### src/rtl/serial_add_ctrl.sv
// serial_add_ctrl: bit-serial adder sequencing one full-adder slice LSB-first.
// Ports: start_valid/start_ready, a_in, b_in, cin_in, done_valid/done_ready,
//   sum_out, cout_out, busy, ovf_out (only with `define SERIAL_ADD_OVF_EN).
module serial_add_ctrl #(
  parameter int WIDTH = 8
) (
  input  logic             clk,
  input  logic             rst_n,
  input  logic             start_valid,
  output logic             start_ready,
  input  logic [WIDTH-1:0] a_in,
  input  logic [WIDTH-1:0] b_in,
  input  logic             cin_in,
  output logic             done_valid,
  input  logic             done_ready,
  output logic [WIDTH-1:0] sum_out,
  output logic             cout_out,
  output logic             busy
`ifdef SERIAL_ADD_OVF_EN
  ,
  output logic             ovf_out
`endif
);

  localparam int CW = (WIDTH > 1) ? $clog2(WIDTH) : 1;

  typedef enum logic [1:0] {
    IDLE,
    RUN,
    DONE
  } state_t;

  state_t state;
  state_t state_nxt;

  logic [WIDTH-1:0] a_sh;
  logic [WIDTH-1:0] b_sh;
  logic [WIDTH-1:0] sum_sh;
  logic             carry;
  logic [CW-1:0]    cnt;

  logic s_bit;
  logic c_bit;
  logic last;
  logic accept;

  assign s_bit  = a_sh[0] ^ b_sh[0] ^ carry;
  assign c_bit  = (a_sh[0] & b_sh[0])
                | (carry & (a_sh[0] ^ b_sh[0]));
  assign last   = (cnt == CW'(WIDTH - 1));
  assign accept = start_valid && (state == IDLE);

  always_ff @(posedge clk or negedge rst_n) begin
    if (!rst_n) begin
      state <= IDLE;
    end else begin
      state <= state_nxt;
    end
  end

  always_comb begin
    state_nxt   = state;
    start_ready = 1'b0;
    busy        = 1'b0;
    done_valid  = 1'b0;
    unique case (state)
      IDLE: begin
        start_ready = 1'b1;
        if (start_valid) state_nxt = RUN;
      end
      RUN: begin
        busy = 1'b1;
        if (last) state_nxt = DONE;
      end
      DONE: begin
        done_valid = 1'b1;
        if (done_ready) state_nxt = IDLE;
      end
      default: state_nxt = IDLE;
    endcase
  end

  always_ff @(posedge clk or negedge rst_n) begin
    if (!rst_n) begin
      a_sh     <= '0;
      b_sh     <= '0;
      sum_sh   <= '0;
      carry    <= 1'b0;
      cnt      <= '0;
      sum_out  <= '0;
      cout_out <= 1'b0;
    end else if (accept) begin
      a_sh  <= a_in;
      b_sh  <= b_in;
      carry <= cin_in;
      cnt   <= '0;
    end else if (state == RUN) begin
      a_sh   <= {1'b0, a_sh[WIDTH-1:1]};
      b_sh   <= {1'b0, b_sh[WIDTH-1:1]};
      sum_sh <= {s_bit, sum_sh[WIDTH-1:1]};
      carry  <= c_bit;
      cnt    <= cnt + 1'b1;
      // MSB step: publish the fully shifted sum in the same edge
      if (last) begin
        sum_out  <= {s_bit, sum_sh[WIDTH-1:1]};
        cout_out <= c_bit;
      end
    end
  end

`ifdef SERIAL_ADD_OVF_EN
  // carry still holds the carry into the MSB during the last step
  always_ff @(posedge clk or negedge rst_n) begin
    if (!rst_n) begin
      ovf_out <= 1'b0;
    end else if (!accept && state == RUN && last) begin
      ovf_out <= carry ^ c_bit;
    end
  end
`endif

endmodule
### config.mk
export PLATFORM = asap7
export DESIGN_NAME = serial_add_ctrl
export DESIGN_NICKNAME = d
export VERILOG_FILES = /design/src/rtl/serial_add_ctrl.sv
export SDC_FILE = /design/constraint.sdc
export NUM_CORES = 1
export LEC_CHECK = 0
export BUFFER_PORTS_ARGS = -buffer_cell BUFx2_ASAP7_75t_R
export CORE_MARGIN = 1.5
export CORE_UTILIZATION = 51
export CORNER = BC
export CTS_BUF_LIST = BUFx4_ASAP7_75t_R
export DETAILED_ROUTE_END_ITERATION = 10
export PLACE_DENSITY = 0.77
export SLEW_MARGIN = 10
export SYNTH_ARGS = -nofsm -noshare
export SYNTH_HDL_FRONTEND = slang
export SYNTH_SLANG_ARGS = --single-unit
export TNS_END_PERCENT = 5
### constraint.sdc
# times in ps, capacitances in fF
create_clock -name clk -period 170 [get_ports clk]
set_clock_uncertainty 20 [all_clocks]
set_input_delay 17 -clock clk [delete_from_list [all_inputs] [get_ports clk]]
set_output_delay 17 -clock clk [all_outputs]
set_load 2 [all_outputs]
==> metrics.md <==
| Metric | Value |
|---|---|
| Tot GR Track Use | 0.0674 |
| Critical path start-end classification | reg -> out |
| Drt first pass iters | 3 |
| Post-route insts no fill | 381 |
| First-pass GRT wire length | 966 um |
| Avg WL per Cell | 1.49 um |
| Worst r2r src | state[0] |
| Ys Warns | 1 |
| Crit Path Max Fanout | 3 |
| Worst R2R Path Depth | 6 |
| Die footprint | 108 sq um |
| Leak | 20.5 nW |
| Pins over their slew limit | 0 |
| Period Utilization, post-route | 1.06 |
| P&R area growth vs syn | 41.9% |
| Violated checks | setup timing |
| Worst-skew pair later-pin latency | 42 ps |
| Worst Max-Slew Pin Slew | 125 ps |
| Placer congestion estimate | 0.523 |
| Status | complete, but fails checks |
| TritonCTS buffer count | 5 |
| Reg2reg setup slack | -9 ps |
| Slew HR | 0.609 |
| Vias/cell | 5.73 |
| Total grt overflow | 0 |
| Nets | 351 |
| Clock Tree Buf Depth | 2 |
| CTS tree | done |
| Final TNS setup | -183 ps |
| Starting Density | 0.541 |
| Drt total wl | 567 um |
| Commonest non-fill, non-tap cell in the layout | BUFx2 |
| Worst Path Arrival | 143 ps |
| DRC errors left | 0 |
| DRT iter0 DRCs | 61 |
| Termination of the worst setup path | done_valid |
| Largest net degree at the start of global routing | 39 |
| Post-synthesis sequential area ratio | 0.516 |
| FF+latch count, synth | 38 |
| Worst path required time | 133 ps |
| Startpoint types | flip-flop |
| Crit path time final | 180 ps |
| Chip height | 10.4 um |
| Number of clock sinks | 38 |
| Most frequent cells in the layout | BUFx2 (85), DFFASRHQNx1 (38), TIEHIx1 (38) |
| Routed via count | 2,182 |
| Final Hold Fails | 0 |
| Setup violators final | 27 |
| H-tree Lvls | 2 |
| Crit path from | state[0] |
| Worst Hold Class | in -> reg |
| RSZ-0062 raised after global routing | true |
| Chip width | 10.4 um |
| Antenna fix cells | 0 |
| Final Power | 0.00197 W |
| Worst-path clk slew | 17 ps |
| Netlist cell types | 23 |
| Fmax | 5.56 GHz |
| Mapped Cells | 183 |
| Root Driver | BUFx4 |
| Worst vdd ir | 10,600 uV |
| Share of cells above drive strength 1 | 0.447 |
| Hpwl dp | 349 um |
| Core Footprint | 51.6 sq um |
| Mapped Area | 27.9 sq um |
| PnR worst setup slack | -9.74 ps |
| Post-route ant nets | 0 |
| Max-cap viol count | 0 |
| Core Rows | 26 |
| # IOs | 33 |
| Number of global-route vias before repair | 2,161 |
| Port-buffer cells | 32 |
| Cell Pwr Density | 49,700 nW/um^2 |
| Crit. End Element | primary output |
| R2R Path End | sum_out[2] |
| Syn avg cell area | 0.152 sq um |
| Placed Cells | 309 |
## per-layer routing
metal	share of wire	vias to the layer above	wire length [um]	track usage
M1	-	852	-	-
M2	0.37	1201	208	0.146
M3	0.51	110	290	0.137
M4	0.092	19	52	0.0250
M5	0.028	0	16	0.0194
M6	0	0	0	0
M7	0	-	0	0
## state kept, by name, summed over array words and instances, names as in the netlist
name      count
sum_sh        7
carry         1
sum_out       8
b_sh          8
a_sh          8
state         2
cnt           3
cout_out      1
## what timing repair did
action / 4_1_cts / 5_1_grt
gates resized for setup: 14 / 2
setup buffers: 8 / 0
gates cloned: 1 / 0
pin swaps: 4 / 4
hold buffers: 56 / 0
setup endpoints to repair: 32 / 31
endpoints found under the hold margin: 60 / 0
## layout make-up
class / instances / area [sq um]
Sequential cell: 38 / 14.4
Fill cell: 255 / 12.0
Multi-Input combinational cell: 108 / 10.9
Timing Repair Buffer: 114 / 9.29
Tie cell: 38 / 1.66
Tap cell: 52 / 1.52
Inverter: 24 / 1.12
Clock buffer: 5 / 0.510
Clock inverter: 2 / 0.131
## stage by stage
step / utilization / hold WS, ps / instance area [sq um] / worst slack (ps)
after floorplan: - / -19.9 / 29.5 / -2.35
after global placement: 0.652 / 11.1 / 33.6 / -2.62
after detailed placement: 0.652 / 11.2 / 33.6 / -4.65
after CTS: 0.767 / 1.04 / 39.5 / -8.85
after global routing: 0.768 / 2.14 / 39.6 / -13.8
final: 0.768 / 1.91 / 39.6 / -9.74
## cells in the mapped netlist
cell type	instances	area, sq um
INVx1	21	0.919
TIEHIx1	1	0.0437
AOI21x1	19	2.22
AND3x1	22	1.92
AND2x4	1	0.146
OR2x2	1	0.0875
BUFx2	5	0.365
INVx2	3	0.175
BUFx4f	1	0.117
OAI21x1	4	0.467
OA21x2	13	1.33
BUFx3	1	0.0875
OA222x2	3	0.525
BUFx12f	2	0.525
BUFx6f	3	0.437
NAND2x1	10	0.875
NAND2x2	1	0.146
OR3x1	1	0.0875
AND4x1	1	0.102
DFFASRHQNx1	38	14.4
AO21x1	17	1.49
NOR2x1	14	1.22
FAx1	1	0.204
## worst max-delay path, cell delays in order, from the launching register on
cell and delay [ps]:
DFFASRHQNx1 48, INVx2 16, BUFx6f 16, NOR2x2 7, BUFx3 14
## worst min path at each step
stage          slack (ps)  startpoint  cells after the start       to
2_1_floorplan         -20       rst_n                      0  a_sh[0]
3_3_place_gp           11     b_in[3]                      3  b_sh[3]
3_5_place_dp           11     b_in[1]                      3  b_sh[1]
4_1_cts                 1     a_in[4]                      6  a_sh[4]
5_1_grt                 2     a_in[6]                      6  a_sh[6]
6_report                2     a_in[3]                      6  a_sh[3]
## power by group
| group | switching (W) | total, W | internal (W) | leakage [nW] |
|---|---|---|---|---|
| sequential | 0.000111 | 0.000707 | 0.000596 | 4.58 |
| clock | 0.000110 | 0.000186 | 0.0000756 | 0.462 |
| combinational | 0.000508 | 0.00108 | 0.000567 | 15.4 |
| total | 0.000730 | 0.00197 | 0.00124 | 20.5 |
## cells by family (layout without fill, tap and decap cells)
kind of cell | after synthesis | after routing | synth area share
other | 1 | 38 | 0.00157
flip-flops | 38 | 38 | 0.516
AND/OR/NAND/NOR | 51 | 51 | 0.165
buffers and inverters | 36 | 145 | 0.0941
AO/OA/AOI/OAI | 56 | 56 | 0.216
adder cells (fa/ha/maj) | 1 | 1 | 0.00732
Power figures use the tool's default switching activity.
